File: config.mk
export PLATFORM = asap7
export DESIGN_NAME = alu_core_flat
export DESIGN_NICKNAME = d
export VERILOG_FILES = /design/src/rtl/alu_core_if.sv /design/src/rtl/alu_core.sv /design/src/flat_wrapper.sv
export SDC_FILE = /design/constraint.sdc
export NUM_CORES = 1
export LEC_CHECK = 0
export BUFFER_PORTS_ARGS = -buffer_cell BUFx4_ASAP7_75t_R
export CORE_MARGIN = 1
export CORE_UTILIZATION = 60
export CORNER = TC
export DETAILED_ROUTE_END_ITERATION = 10
export PLACE_DENSITY = 0.86
export SKIP_CTS_REPAIR_TIMING = 1
export SYNTH_ARGS = -nofsm -noshare
export SYNTH_HDL_FRONTEND = slang
export SYNTH_SLANG_ARGS = --single-unit
File: constraint.sdc
# times in ps, capacitances in fF
create_clock -name clk -period 1988 [get_ports clk]
set_clock_uncertainty 20 [all_clocks]
set_input_delay 298.2 -clock clk [delete_from_list [all_inputs] [get_ports clk]]
set_output_delay 298.2 -clock clk [all_outputs]
set_load 5 [all_outputs]
File: src/rtl/alu_core_if.sv
// Execute-stage ALU bus: operands and operation select in, registered result and flags out.
interface alu_core_if #(
  parameter int unsigned WIDTH = 32
);
  logic             in_valid;
  logic [WIDTH-1:0] data_r1;
  logic [WIDTH-1:0] data_r2;
  logic             ALUControl;
  logic             out_valid;
  logic [WIDTH-1:0] ALUResult;
  logic             Negative;
  logic             Zero;
  logic             Carry;
  logic             Overflow;

  modport master (
    output in_valid, data_r1, data_r2, ALUControl,
    input  out_valid, ALUResult, Negative, Zero, Carry, Overflow
  );

  modport slave (
    input  in_valid, data_r1, data_r2, ALUControl,
    output out_valid, ALUResult, Negative, Zero, Carry, Overflow
  );
endinterface

File: src/rtl/alu_core.sv
// Registered add/subtract ALU with NZCV flags; one-cycle latency, one result per cycle.
module alu_core #(
  parameter int unsigned WIDTH = 32
) (
  input logic       clk,
  input logic       rst_n,
  alu_core_if.slave bus
);

  logic [WIDTH-1:0] b_eff;
  logic [WIDTH:0]   sum;
  logic [WIDTH-1:0] result_d;
  logic             ovf_d;

  logic             valid_q;
  logic [WIDTH-1:0] result_q;
  logic             neg_q;
  logic             zero_q;
  logic             carry_q;
  logic             ovf_q;

  // Subtract reuses the adder as A + ~B + 1, so carry-out means "no borrow".
  always_comb begin
    b_eff    = bus.ALUControl ? ~bus.data_r2 : bus.data_r2;
    sum      = {1'b0, bus.data_r1} + {1'b0, b_eff} + {{WIDTH{1'b0}}, bus.ALUControl};
    result_d = sum[WIDTH-1:0];
    ovf_d    = (bus.data_r1[WIDTH-1] == b_eff[WIDTH-1]) &&
               (result_d[WIDTH-1] != bus.data_r1[WIDTH-1]);
  end

  always_ff @(posedge clk or negedge rst_n) begin
    if (!rst_n) begin
      valid_q  <= 1'b0;
      result_q <= '0;
      neg_q    <= 1'b0;
      zero_q   <= 1'b1;
      carry_q  <= 1'b0;
      ovf_q    <= 1'b0;
    end else begin
      valid_q <= bus.in_valid;
      if (bus.in_valid) begin
        result_q <= result_d;
        neg_q    <= result_d[WIDTH-1];
        zero_q   <= ~|result_d;
        carry_q  <= sum[WIDTH];
        ovf_q    <= ovf_d;
      end
    end
  end

  assign bus.out_valid = valid_q;
  assign bus.ALUResult = result_q;
  assign bus.Negative  = neg_q;
  assign bus.Zero      = zero_q;
  assign bus.Carry     = carry_q;
  assign bus.Overflow  = ovf_q;

endmodule

File: src/flat_wrapper.sv
// flat-port wrapper written by rule: the top's interface ports become plain ports
module alu_core_flat 
#(
  parameter int unsigned WIDTH = 32
)
  (clk, rst_n, bus_in_valid, bus_data_r1, bus_data_r2, bus_ALUControl, bus_out_valid, bus_ALUResult, bus_Negative, bus_Zero, bus_Carry, bus_Overflow);
  alu_core_if #(.WIDTH(WIDTH)) bus_i ();
  input logic clk;
  input logic rst_n;
  input wire logic [$bits(bus_i.in_valid)-1:0] bus_in_valid;
  input wire logic [$bits(bus_i.data_r1)-1:0] bus_data_r1;
  input wire logic [$bits(bus_i.data_r2)-1:0] bus_data_r2;
  input wire logic [$bits(bus_i.ALUControl)-1:0] bus_ALUControl;
  output wire logic [$bits(bus_i.out_valid)-1:0] bus_out_valid;
  output wire logic [$bits(bus_i.ALUResult)-1:0] bus_ALUResult;
  output wire logic [$bits(bus_i.Negative)-1:0] bus_Negative;
  output wire logic [$bits(bus_i.Zero)-1:0] bus_Zero;
  output wire logic [$bits(bus_i.Carry)-1:0] bus_Carry;
  output wire logic [$bits(bus_i.Overflow)-1:0] bus_Overflow;
  assign bus_i.in_valid = bus_in_valid;
  assign bus_i.data_r1 = bus_data_r1;
  assign bus_i.data_r2 = bus_data_r2;
  assign bus_i.ALUControl = bus_ALUControl;
  assign bus_out_valid = bus_i.out_valid;
  assign bus_ALUResult = bus_i.ALUResult;
  assign bus_Negative = bus_i.Negative;
  assign bus_Zero = bus_i.Zero;
  assign bus_Carry = bus_i.Carry;
  assign bus_Overflow = bus_i.Overflow;
  alu_core #(.WIDTH(WIDTH)) u_core (.clk(clk), .rst_n(rst_n), .bus(bus_i));
endmodule
Word level (Yosys, flattened, before mapping)
Cells that the tools add are included.
{ "totals": {"ff_bits": 37, "inputBits": 68, "output_inout_bits": 37, "elab_cells": 15} }
{ "op_classes": {"add_sub_neg": 2, "eq_ne": 2, "muxes": 1, "bitwise": 1, "n_reduce_logical": 3} }
{ "ops": {"columns": ["op", "n"], "rows": [
  ["adder 32 x 32 -> 33 bit", 1],
  ["adder 33 x 1 -> 33 bit", 1],
  ["two-way mux 32 bit", 1],
  ["inverter 32 bit", 1],
  ["OR reduction 32 bit", 1],
  ["== test 1 bit", 1],
  ["logical AND 1 bit", 1],
  ["zero test 1 bit", 1],
  ["inequality test 1 bit", 1]
]} }

Longest topological paths before layout
Gate-level depths: netlist of run 1.
{ "logic_depth": {"ltp_word": 6, "depth_mapped": 18, "depth_no_buf": 13} }

Worst setup path before layout of run 1
OpenSTA, ideal clock, no wires.
{ "synth_timing": {"kind": "input -> register", "from": "input port bus_ALUControl", "to": "register u_core.zero_q (netlist: u_core.bus.Zero)", "setup_time_ps": 26.9, "arrival_time_ps": 856.5, "t_required_ps": 1941.1, "setup_slack_ps": 1084.6, "stages": 17, "n_path_buf": 5, "path_cell_list": "BUFx6f BUFx6f BUFx2 BUFx2 BUFx2 XOR2x2 FAx1 NAND2x1 MAJx2 AO32x1 XNOR2x1 OR5x1 OR5x1 OR4x1 OR5x1 OR5x1 OAI21x1"} }
{ "synth_via": {"elab_chain_cells": 5} }
{ "synth_rtl": {"columns": ["element", "line_no", "rtl"], "rows": [
  ["from (decl)", "flat_wrapper.sv:13", "input wire logic [$bits(bus_i.ALUControl)-1:0] bus_ALUControl;"],
  ["two-way mux 32 bit", "alu_core.sv:24", "b_eff = bus.ALUControl ? ~bus.data_r2 : bus.data_r2;"],
  ["adder 32 x 32 -> 33 bit", "alu_core.sv:25", "sum = {1'b0, bus.data_r1} + {1'b0, b_eff} + {{WIDTH{1'b0}}, bus.ALUControl};"],
  ["adder 33 x 1 -> 33 bit *", "alu_core.sv:25", null],
  ["OR reduction 32 bit *", "alu_core.sv:44", "zero_q <= ~|result_d;"],
  ["zero test 1 bit *", "alu_core.sv:44", null],
  ["to (signal assigned)", "alu_core.sv:44", null],
  ["to (decl)", "alu_core.sv:18", "logic zero_q;"]
]} }
Mark *: on every way between the ends. The rest lies on a longest branch, timed or not.
A chain may end at the register's enable or synchronous reset.

Final worst setup path of run 1
Same ends and word-level chain as after synthesis.

==> out/metrics.sh, run 1 <==
ASYNC_FLOP_SHARE_PCT=100
YS_TOP_CELLS_BY_COUNT='90 x AO21x1, 81 x INVx1, 69 x XNOR2x2, 47 x NOR2x1, 45 x AND2x2'
TOTAL_AREA_OF_MULTI_INPUT_COMBINATIONAL_CELLS_UM2=65.3
CLK_PATH_BUF_DEPTH=2
R2R-START='u_core.bus.ALUResult[12]'
PLACEMENT.SETUP.WORST_SLACK_PS=1042
DRIVE_GT1_SHARE_PCT=38.1
WORST_VDD_RAIL_IR_DROP_uV=532
OUTCOME='completed'
POST-PLACE-CELLS=912
POST-SYNTH-TOP-COUNT-CELL='AO21x1'
CRITICAL-PATH-TOP-DELAY-FAMILY='simple AND/OR/NAND/NOR gates'
SYNTH-SEQ-CELLS=36
ANT_NETS=0
ROUTABILITYCONGESTION=0.565
DOMINANTREGCELLSYNTH='DFFASRHQNx1'
SETUP_WS_FINAL_PS=1105
TRITONCTS='done'
POWERDENSITY_nW_PER_UM2=1290
POST_SYNTH_AND_OR_NAND_NOR_AREA_FRACTION_PCT=25.4
WORST_TRAN_PIN_VALUE_PS=224
LARGEST_FAMILY_OF_LOGIC_CELLS_BY_SYNTHESIZED_AREA='compound AO/OA/AOI/OAI gates'
DPL_CELL_AREA_UM2=97.3
LAYOUT_CELL_AREA_EXCL_FILL_UM2=98.2
PORT_BUFFERS=104
NETLIST-CELL-TYPE-COUNT=48
REG2REG_TO='u_core.bus.ALUResult[12]'
GLOBALROUTEOVERFLOWTOTAL=0
DIE_AREA_UM2=195
IOPINCOUNT=105
M3WIRELENGTH_UM=845
FRACTION_OF_THE_YOSYS_AREA_TAKEN_BY_SEQUENTIAL_CELLS_PCT=15.9
FILL_CELLS=762
FIRST_GLOBAL_VIAS=6329
WORST_PATH_MAX_DELAY_CELL='INVx3'
CRIT_PATH_CELL_TRACE='BUFx4 > INVx3 > OR4x1 > NAND3x1 > AO21x1 > XNOR2x2 > OR5x1 > OR5x1 > OR4x1 > OR5x1 > OR5x1 > OAI21x1'
MAX_FREQ_MHz=1130
POST-ROUTE-MIN-PERIOD_PS=883
DP_HPWL_UM=1460
AREA_GROWTH_SYN_TO_LAYOUT_PCT=14.5
CLOCK_LATENCY_PS=55
YOSYS.AREA.TOP_TYPE_SHARE_PCT=15.9
NUMBER_OF_PINS_EXCEEDING_THEIR_MAX_SLEW_LIMIT_IN_THE_FINAL_REPORT=0
CRIT_PATH_START_KIND='input pin'
HOLDCRITPATHCLASS='reg2reg'
FINAL_HOLD_VIOL_COUNT=0
CLK_TRANSITION_REPORTED_PATHS_PS=23
FIN_NETS=902
DRT-WIRELENGTH-PER-CELL_UM=1.91
DATA_REQUIRED_CRITICAL_PATH_PS=2004
SETUP_VIOL=0
TRITONCTS_NUM_SINKS=36
GR-USAGE-ALL-LAYERS_PCT=10.6
END_KIND='register'
GRT_START_MAX_NET_PINS=91
CRITICAL-PATH-MAX-STAGE-DELAY_PS=105
DRTPASS1ITERATIONS=4
FINISH.CELL_COUNT_WITHOUT_FILLERS=920
WL_M4_UM=192
UNREPAIRED_SETUP_ENDPOINTS_AFTER_GLOBAL_ROUTING='no'
YOSYS.AREA_SHARE.XOR_XNOR_PCT=17.4
HOLDPATHSTAGES=1
SYNTHADDERAREAFRAC_PCT=1.31
TIGHTEST_SLEW_MARGIN_RELATIVE_TO_THE_LIMIT_PCT=30.0
CORE-AREA_UM2=138
COMPOUND_GATE_PORTION_OF_THE_SYNTHESIZED_AREA_PCT=32.1
R2R.WORST_PATH.CELLS=2
CRIT_TYPE='in2reg'
TOPROUTINGLAYERUSED='M5'
WORST_HOLD_STARTPOINT='u_core.bus.Zero'
SYNTH_AREA_PER_CELL_UM2=0.119
WORSTSETUPSTARTPOINT='bus_ALUControl'
CLOCK_BUFFERS_CREATED_BY_TRITONCTS=5
SYN-INSTANCE-COUNT=720
DIE_HEIGHT_UM=14.0
CRITPATHBUFINV=2
VIOLATION_COUNT_AFTER_THE_FIRST_DETAILED_ROUTE_ITERATION=272
CELL_TYPE_WITH_THE_HIGHEST_OCCURRENCE_COUNT_ON_THE_CRITICAL_PATH='OR5x1'
DRT_WL_TOTAL_UM=1760
DRT_DRC_VIOLATIONS_LEFT=0
ROOT_BUFFER='BUFx4'
CAP_VIOLATIONS=0
DR_TOTAL_VIAS=7072
DESIGN_POWER_mW=0.127
CP.ARRIVAL_PS=899
NETLIST.TOP_CELL.BY_AREA='DFFASRHQNx1'
POST-ROUTE-PERIOD-UTIL_PCT=44.4
DIE_X_UM=14.0
CRIT_FANOUT=90
PLACEMENTROWS=43
SETUP.REG_TO_REG.WORST_SLACK_PS=1835
YS_TOP_CELLS_BY_AREA='DFFASRHQNx1 16%, XNOR2x2 13%, AO21x1 9.2%, AO221x1 6.5%, NOR2x1 4.8%'
DRT-M2-WL_UM=662
INITIAL_CORE_UTIL_PCT=62.1
HOLDPATHEND='u_core.bus.Zero'
MAPPEDNETLISTAREA_UM2=85.7
ANTENNA-DIODE-COUNT=0
SEQUENTIAL_CELL_AREA_IN_THE_FINAL_LAYOUT_UM2=13.6
GRT_PASS1_WL_UM=2850
YOSYS_WARNINGS=1
SETUP-TNS-FINAL_PS=0
DETAIL_ROUTE.VIAS_PER_CELL=7.69
POWER_LEAKAGE_nW=69.6
HTREEDEPTH=2
layer usage:
metal	global-route usage [%]	vias up
M1	-	2731
M2	25.9	3797
M3	21.1	481
M4	1.98	63
M5	2.71	0
M6	0	0
M7	0	-
logic make-up (layout without fill, tap and decap cells):
| kind of cell | Yosys count | count (layout) |
|---|---|---|
| XOR/XNOR | 92 | 92 |
| adder cells (fa/ha/maj) | 8 | 8 |
| flip-flops | 36 | 36 |
| buffers and inverters | 116 | 195 |
| other | 1 | 36 |
| AND/OR/NAND/NOR | 231 | 231 |
| AO/OA/AOI/OAI | 236 | 236 |
worst register-to-register path, stage delays in order (launching register included):
cell and delay, ps:
DFFASRHQNx1 66, NAND2x1 21, OA31x2 32
report_power, final:
part / switching (mW) / internal [mW] / total, mW
Sequential: 0.00361 / 0.0248 / 0.0284
Clock: 0.00694 / 0.00733 / 0.0143
Combinational: 0.0427 / 0.0412 / 0.0840
Total: 0.0532 / 0.0734 / 0.127
layout make-up:
| class | instances | area share [%] |
|---|---|---|
| clock inverter | 1 | 0.0743 |
| tap | 86 | 2.55 |
| inverter | 83 | 3.74 |
| sequential | 36 | 13.9 |
| timing repair buffer | 104 | 10.8 |
| clock buffer | 7 | 0.802 |
| tie | 36 | 1.60 |
| multi-input combinational | 567 | 66.5 |
per-stage QoR:
| step | util (%) | hold WS, ps |
|---|---|---|
| 6_report | 71.2 | 38.1 |
| 5_1_grt | 71.2 | 39.5 |
| 4_1_cts | 71.2 | 37.8 |
| 3_5_place_dp | 70.6 | 38.4 |
| 3_3_place_gp | 70.6 | 38.4 |
| 2_1_floorplan | - | 34.8 |
flip-flops by register name, summed over array words and instances, names as in the netlist:
| name | flops |
|---|---|
| u_core.bus.ALUResult | 31 |
| u_core.bus.Carry | 1 |
| u_core.bus.Negative | 1 |
| u_core.bus.Overflow | 1 |
| u_core.bus.Zero | 1 |
| u_core.bus.out_valid | 1 |
placed cells by master, fill, tap and decap left out, types with 4 or more instances in the layout:
| cell type | n |
|---|---|
| AO21x1 | 90 |
| XNOR2x2 | 69 |
| OA22x2 | 4 |
| XOR2x2 | 13 |
| AND2x2 | 45 |
| AO22x1 | 8 |
| NAND3x1 | 12 |
| OAI21x1 | 8 |
| NOR2x1 | 47 |
| NAND2x1 | 36 |
| OA21x2 | 21 |
| INVx1 | 81 |
| XNOR2x1 | 9 |
| BUFx4 | 109 |
| MAJx2 | 7 |
| OR2x2 | 16 |
| OR4x1 | 6 |
| OA31x2 | 4 |
| AND4x1 | 5 |
| OR3x1 | 25 |
| AOI211x1 | 4 |
| DFFASRHQNx1 | 36 |
| AO221x1 | 38 |
| AND3x1 | 27 |
| NOR3x1 | 4 |
| AOI21x1 | 11 |
| TIEHIx1 | 36 |
| OR5x1 | 5 |
| AO32x1 | 14 |
| OA211x2 | 17 |
| AOI22x1 | 7 |
worst max path at each step:
stage	endpoint	slack [ps]	cells after the start
detailed placement	u_core.bus.Zero	1042	12
finish	u_core.bus.Zero	1105	12
CTS	u_core.bus.Zero	1102	12
floorplan	u_core.bus.Zero	1085	17
global route	u_core.bus.Zero	1083	12
global placement	u_core.bus.Zero	1053	12
No activity file was read; power rests on OpenSTA's default activity.
==> inputs of run 2 (changes only) <==
- ABC_AREA: default -> 1
- CORE_UTILIZATION: 60 -> 58
- PLACE_DENSITY: 0.86 -> 0.84
- clock period: 1988 -> 840 ps (I/O delays scaled with it)
==> run 2 against run 1 <==
Against the previous run: critical path depth increased by 6; wire length decreased by 22%; utilization about the same; design area decreased by 9.5%; non-clock buffer count increased by 1; via count decreased by 25%; count of clock-buffer cells in the layout unchanged.
==> out/metrics.sh, run 2 <==
OUTCOME='completed'
SYN-INSTANCE-COUNT=642
DIE_HEIGHT_UM=13.3
PLACEMENTROWS=41
POST-ROUTE-PERIOD-UTIL_PCT=63.4
CAP_VIOLATIONS=0
GLOBALROUTEOVERFLOWTOTAL=0
GR-USAGE-ALL-LAYERS_PCT=9.66
REG2REG_TO='u_core.bus.ALUResult[28]'
R2R.WORST_PATH.CELLS=2
VIOLATION_COUNT_AFTER_THE_FIRST_DETAILED_ROUTE_ITERATION=56
IOPINCOUNT=105
MAPPEDNETLISTAREA_UM2=74.6
FINISH.UTILIZATION_PCT=71.2
HTREEDEPTH=2
NETLIST.TOP_CELL.BY_AREA='DFFASRHQNx1'
FIN_WORST_HOLD_SLACK_PS=36.0
YS_TOP_CELLS_BY_COUNT='100 x NAND2x1, 99 x INVx1, 90 x NOR2x1, 67 x OAI21x1, 60 x XOR2x2'
END_KIND='register'
POST-ROUTE-MIN-PERIOD_PS=533
SYNTH_AREA_PER_CELL_UM2=0.116
DRT_WL_TOTAL_UM=1370
FILL_CELLS=695
YS_TOP_CELLS_BY_AREA='DFFASRHQNx1 18%, XOR2x2 13%, NAND2x1 12%, NOR2x1 11%, OAI21x1 10%'
UNREPAIRED_SETUP_ENDPOINTS_AFTER_GLOBAL_ROUTING='no'
POWERDENSITY_nW_PER_UM2=3530
ANT_NETS=0
FIRST_GLOBAL_VIAS=5350
CRIT_FANOUT=35
INITIAL_CORE_UTIL_PCT=59.7
CLK_TRANSITION_REPORTED_PATHS_PS=20
TOTAL_SWITCHING_POWER_mW=0.146
MAX_FREQ_MHz=1880
SYNTH-SEQ-CELLS=36
HOLDCRITPATHCLASS='reg2reg'
FRACTION_OF_THE_YOSYS_AREA_TAKEN_BY_SEQUENTIAL_CELLS_PCT=18.3
SETUP.REG_TO_REG.WORST_SLACK_PS=701
WORST_VDD_RAIL_IR_DROP_uV=3140
ANTENNA-DIODE-COUNT=0
POST-PLACE-CELLS=852
DATA_REQUIRED_CRITICAL_PATH_PS=856
HOLDPATHEND='u_core.bus.ALUResult[23]'
MOST-COMMON-LAYOUT-CELLS='109 x BUFx4, 100 x NAND2x1, 99 x INVx1'
POWER_LEAKAGE_nW=60.8
FINAL_COMMON_CELL='BUFx4'
INTERNAL-POWER_mW=0.168
CRIT_PATH_START_KIND='input pin'
ROUTABILITYCONGESTION=0.588
YOSYS.AREA.TOP_TYPE_SHARE_PCT=18.3
FINAL_HOLD_VIOL_COUNT=0
AREA_GROWTH_SYN_TO_LAYOUT_PCT=19.1
CLK_PATH_BUF_DEPTH=2
WORST_HOLD_STARTPOINT='u_core.bus.ALUResult[23]'
DR_TOTAL_VIAS=5300
SWSHARE_PCT=46.6
TIGHTEST_SLEW_MARGIN_RELATIVE_TO_THE_LIMIT_PCT=67.7
LAYOUT_CELL_AREA_EXCL_FILL_UM2=88.9
MAX_FFS_PER_REGISTER=31
R2R-START='u_core.bus.ALUResult[28]'
PORT_BUFFERS=104
DRTPASS1ITERATIONS=3
GRT_START_MAX_NET_PINS=38
CRIT_TYPE='in2reg'
COMBPWRFRAC_PCT=68.5
DP_HPWL_UM=1260
CP.ARRIVAL_PS=549
HOLDPATHSTAGES=1
DIE_AREA_UM2=178
SETUP_VIOL=0
TRITONCTS_NUM_SINKS=36
FINISH.CELL_COUNT_WITHOUT_FILLERS=859
WORST_TRAN_PIN_VALUE_PS=103
ASYNC_FLOP_SHARE_PCT=100
SHARE_CLK_OF_TOTAL_POWER_PCT=10.8
SEQPWRFRAC_PCT=20.8
DETAIL_ROUTE.VIAS_PER_CELL=6.17
NUMBER_OF_PINS_EXCEEDING_THEIR_MAX_SLEW_LIMIT_IN_THE_FINAL_REPORT=0
CLOCK_LATENCY_PS=54
DRT-WIRELENGTH-PER-CELL_UM=1.59
DOMINANTREGCELLSYNTH='DFFASRHQNx1'
NETLIST-CELL-TYPE-COUNT=30
YOSYS_WARNINGS=1
DRIVE_GT1_SHARE_PCT=29.6
CLOCK_BUFFERS_CREATED_BY_TRITONCTS=5
CORE-AREA_UM2=125
GRT_PASS1_WL_UM=2310
TRITONCTS='done'
POST-SYNTH-TOP-COUNT-CELL='NAND2x1'
DPL_CELL_AREA_UM2=88.0
DRT_DRC_VIOLATIONS_LEFT=0
FIN_NETS=846
SETUP-TNS-FINAL_PS=0
DIE_X_UM=13.3
ROOT_BUFFER='BUFx4'
==> run 2: cell count changes after synthesis, moves of 18 or more <==
cell | before | now
OR3x1 | 25 | 4
AOI21x1 | 11 | 43
XOR2x2 | 13 | 60
AO221x1 | 38 | 0
AO21x1 | 90 | 39
OAI21x1 | 8 | 67
INVx1 | 81 | 99
XNOR2x2 | 69 | 29
AND2x2 | 45 | 17
NAND2x1 | 36 | 100
AND3x1 | 27 | 4
NOR2x1 | 47 | 90
==> run 2: critical path, cell delays in order <==
cell,delay (ps)
BUFx4,51
INVx1,24
NOR2x1,15
NOR2x1,19
INVx1,16
FAx1,41
INVx1,35
NAND3x1,29
OAI21x1,24
AOI21x1,23
OAI21x1,22
NAND2x1,18
NAND2x1,11
XOR2x2,36
NAND2x1,11
NOR2x1,13
NAND3x1,13
OAI21x1,15
==> run 2: metal layers <==
layer / wire [um] / vias up / global-route usage (%)
M6: 0 / 0 / 0
M1: - / 2234 / -
M5: 51 / 0 / 2.76
M4: 116 / 50 / 2.17
M2: 537 / 2768 / 22.6
M7: 0 / - / 0
M3: 660 / 248 / 19.5
==> run 2: cell families (layout without fill, tap and decap cells) <==
kind of cell,Yosys count,after routing,share of synthesized area [%]
AOI/OAI and AO/OA,159,159,23.4
DFF,36,36,18.3
other,1,36,0.0586
and+or+nand+nor,242,242,30.8
adders and majority gates,1,1,0.273
buffers and inverters,112,212,7.52
xor gates and xnor gates,91,91,19.6
==> run 2: final cells by class <==
class                   instances  area [um^2]  area share [%]
multi-input cells             493         55.3            62.2
flip-flops and latches         36         13.6            15.4
repair buffers                105         10.7            12.0
inverters                     100         4.39            4.94
well taps                      82         2.39            2.69
tie cells                      36         1.57            1.77
clock buffers                   7        0.860           0.968
==> run 2: stage by stage <==
stage | power [mW] | setup WS [ps]
after floorplan | 0.235 | 292
after detailed placement | 0.282 | 246
final | 0.314 | 307
after CTS | 0.315 | 307
after global routing | 0.326 | 287
after global placement | 0.279 | 259
==> run 2: power groups by stage <==
| stage | clock [mW] | combinational [mW] | sequential (mW) |
|---|---|---|---|
| global placement | 0 | 0.213 | 0.0664 |
| floorplan | 0 | 0.170 | 0.0657 |
| global route | 0.0357 | 0.225 | 0.0659 |
| CTS | 0.0341 | 0.216 | 0.0654 |
| detailed placement | 0 | 0.216 | 0.0665 |
| finish | 0.0338 | 0.215 | 0.0652 |
==> run 2: worst max path at each step <==
| stage | startpoint | to | cells past startpoint |
|---|---|---|---|
| global route | bus_ALUControl | u_core.bus.Zero | 18 |
| floorplan | bus_ALUControl | u_core.bus.Zero | 19 |
| detailed placement | bus_ALUControl | u_core.bus.Zero | 18 |
| CTS | bus_ALUControl | u_core.bus.Zero | 18 |
| global placement | bus_ALUControl | u_core.bus.Zero | 18 |
| finish | bus_ALUControl | u_core.bus.Zero | 18 |
==> inputs of run 3 (changes only) <==
- clock period: 840 -> 545 ps (I/O delays scaled with it)
==> run 3 against run 2 <==
Against the previous run: hold slack lost 19 ps; wire length grew 0.29%; sequential power grew 55%; global-route usage grew 0.092 points; design area grew 0.62%; non-clock buffer count grew 3; via count grew 2.5%; combinational power grew 54%; clock power grew 86%; critical path type unchanged; critical endpoint unchanged; largest power group unchanged.
==> out/metrics.sh, run 3 (synthesis gave the netlist of run 2 again) <==
OUTCOME='completed'
END_KIND='register'
SETUP_VIOL=0
WORST_VDD_RAIL_IR_DROP_uV=5200
DIE_AREA_UM2=178
DIE_X_UM=13.3
TRITONCTS_NUM_SINKS=36
DETAIL_ROUTE.VIAS_PER_CELL=6.29
ANTENNA-DIODE-COUNT=0
FIRST_GLOBAL_VIAS=5323
GRT_PASS1_WL_UM=2340
GRT_START_MAX_NET_PINS=38
DP_HPWL_UM=1270
FINAL_HOLD_VIOL_COUNT=0
M2_USAGE_PCT=24.0
CORE-AREA_UM2=125
FIN_WORST_HOLD_SLACK_PS=17.4
CAP_VIOLATIONS=0
MOST_HEAVILY_USED_METAL_LAYER_IN_GLOBAL_ROUTING='M2'
VIOLATION_COUNT_AFTER_THE_FIRST_DETAILED_ROUTE_ITERATION=80
SEQPWRFRAC_PCT=20.4
POWERDENSITY_nW_PER_UM2=5540
GR-USAGE-ALL-LAYERS_PCT=9.75
UNREPAIRED_SETUP_ENDPOINTS_AFTER_GLOBAL_ROUTING='no'
INTERNAL-POWER_mW=0.268
TRITONCTS='done'
INITIAL_CORE_UTIL_PCT=59.7
ROUTABILITYCONGESTION=0.570
DRTPASS1ITERATIONS=2
DRT_DRC_VIOLATIONS_LEFT=0
DRIVE_GT1_SHARE_PCT=30.0
WORST_TRAN_PIN_VALUE_PS=101
CRIT_TYPE='in2reg'
DATA_REQUIRED_CRITICAL_PATH_PS=561
GRT.M4_USAGE_PCT=2.51
DRT-WIRELENGTH-PER-CELL_UM=1.59
ROOT_BUFFER='BUFx4'
TOTAL_SWITCHING_POWER_mW=0.227
POWER_LEAKAGE_nW=61.6
SETUP_WS_FINAL_PS=101
FILL_CELLS=691
WORSTSETUPSTARTPOINT='bus_ALUControl'
DIE_HEIGHT_UM=13.3
TIGHTEST_SLEW_MARGIN_RELATIVE_TO_THE_LIMIT_PCT=68.5
DPL_CELL_AREA_UM2=88.4
CRIT_FANOUT=11
FIN_NETS=849
HOLDCRITPATHCLASS='in2async'
CLOCK_LATENCY_PS=55
DRT_WL_TOTAL_UM=1370
POST-ROUTE-PERIOD-UTIL_PCT=81.4
PLACEMENT.SETUP.WORST_SLACK_PS=42.0
ANT_NETS=0
CLOCK_BUFFERS_CREATED_BY_TRITONCTS=5
CLK_PATH_BUF_DEPTH=2
HTREEDEPTH=2
LAYOUT_CELL_AREA_EXCL_FILL_UM2=89.4
SWSHARE_PCT=45.9
IOPINCOUNT=105
DR_TOTAL_VIAS=5430
MAX_FFS_PER_REGISTER=31
R2R.WORST_PATH.CELLS=2
GLOBALROUTEOVERFLOWTOTAL=0
MOST-COMMON-LAYOUT-CELLS='109 x BUFx4, 100 x NAND2x1, 99 x INVx1'
CRIT_PATH_START_KIND='input pin'
PLACEMENTROWS=41
MAX_FREQ_MHz=2250
R2R-START='u_core.bus.Negative'
GRT.M3_USAGE_PCT=18.8
NUMBER_OF_PINS_EXCEEDING_THEIR_MAX_SLEW_LIMIT_IN_THE_FINAL_REPORT=0
CLK_TRANSITION_REPORTED_PATHS_PS=21
FINAL_COMMON_CELL='BUFx4'
AREA_GROWTH_SYN_TO_LAYOUT_PCT=19.8
SHARE_CLK_OF_TOTAL_POWER_PCT=12.6
PORT_BUFFERS=104
SETUP-TNS-FINAL_PS=0
POST-ROUTE-MIN-PERIOD_PS=444
FINISH.UTILIZATION_PCT=71.6
CP.ARRIVAL_PS=460
COMBPWRFRAC_PCT=67.0
run 3: changes by cell type in the layout (fill, tap and decap cells not counted), sizes merged:
cell  change
BUF       +4
run 3: final cells by class:
| cell class | count | area (um^2) | share of cell area [%] |
|---|---|---|---|
| multi-input cells | 493 | 55.3 | 61.9 |
| well taps | 82 | 2.39 | 2.67 |
| tie cells | 36 | 1.57 | 1.76 |
| clock buffers | 8 | 1.09 | 1.22 |
| repair buffers | 108 | 11.0 | 12.3 |
| flip-flops and latches | 36 | 13.6 | 15.3 |
| inverters | 100 | 4.39 | 4.91 |
run 3: through the flow:
stage                     cells  power (mW)
after floorplan             677       0.363
after global placement      855       0.431
after detailed placement    855       0.436
after CTS                   863       0.497
after global routing        863       0.515
final                       863       0.495
run 3: worst max-delay path, cell delays in order:
cell     delay [ps]
BUFx4            33
INVx1            16
NOR2x1           12
NOR2x1           19
INVx1            16
FAx1             29
INVx1            30
NAND3x1          28
OAI21x1          25
AOI21x1          24
OAI21x1          23
NAND2x1          18
NAND2x1          11
XOR2x2           37
NAND2x1          11
NOR2x1           14
NAND3x1          13
OAI21x1          14
run 3: path summary, 6_finish.rpt:
path,slack [ps],to
max reg2reg,407,u_core.bus.Negative
min,17,u_core.bus.ALUResult[25]
min reg2reg,37,u_core.bus.ALUResult[23]
max,101,u_core.bus.Zero
min in group clk,36,u_core.bus.out_valid
max in group asynchronous,441,u_core.bus.Zero
run 3: power groups by stage:
stage | sequential [mW] | clock [mW] | combinational [mW]
2_1_floorplan | 0.101 | 0 | 0.261
3_3_place_gp | 0.102 | 0 | 0.329
3_5_place_dp | 0.103 | 0 | 0.333
4_1_cts | 0.101 | 0.0631 | 0.333
5_1_grt | 0.102 | 0.0657 | 0.347
6_report | 0.101 | 0.0627 | 0.332
run 3: layer usage:
layer,vias up,wire length (um)
M1,2242,-
M2,2836,558
M3,299,636
M4,53,128
M5,0,46
M6,0,0
M7,-,0
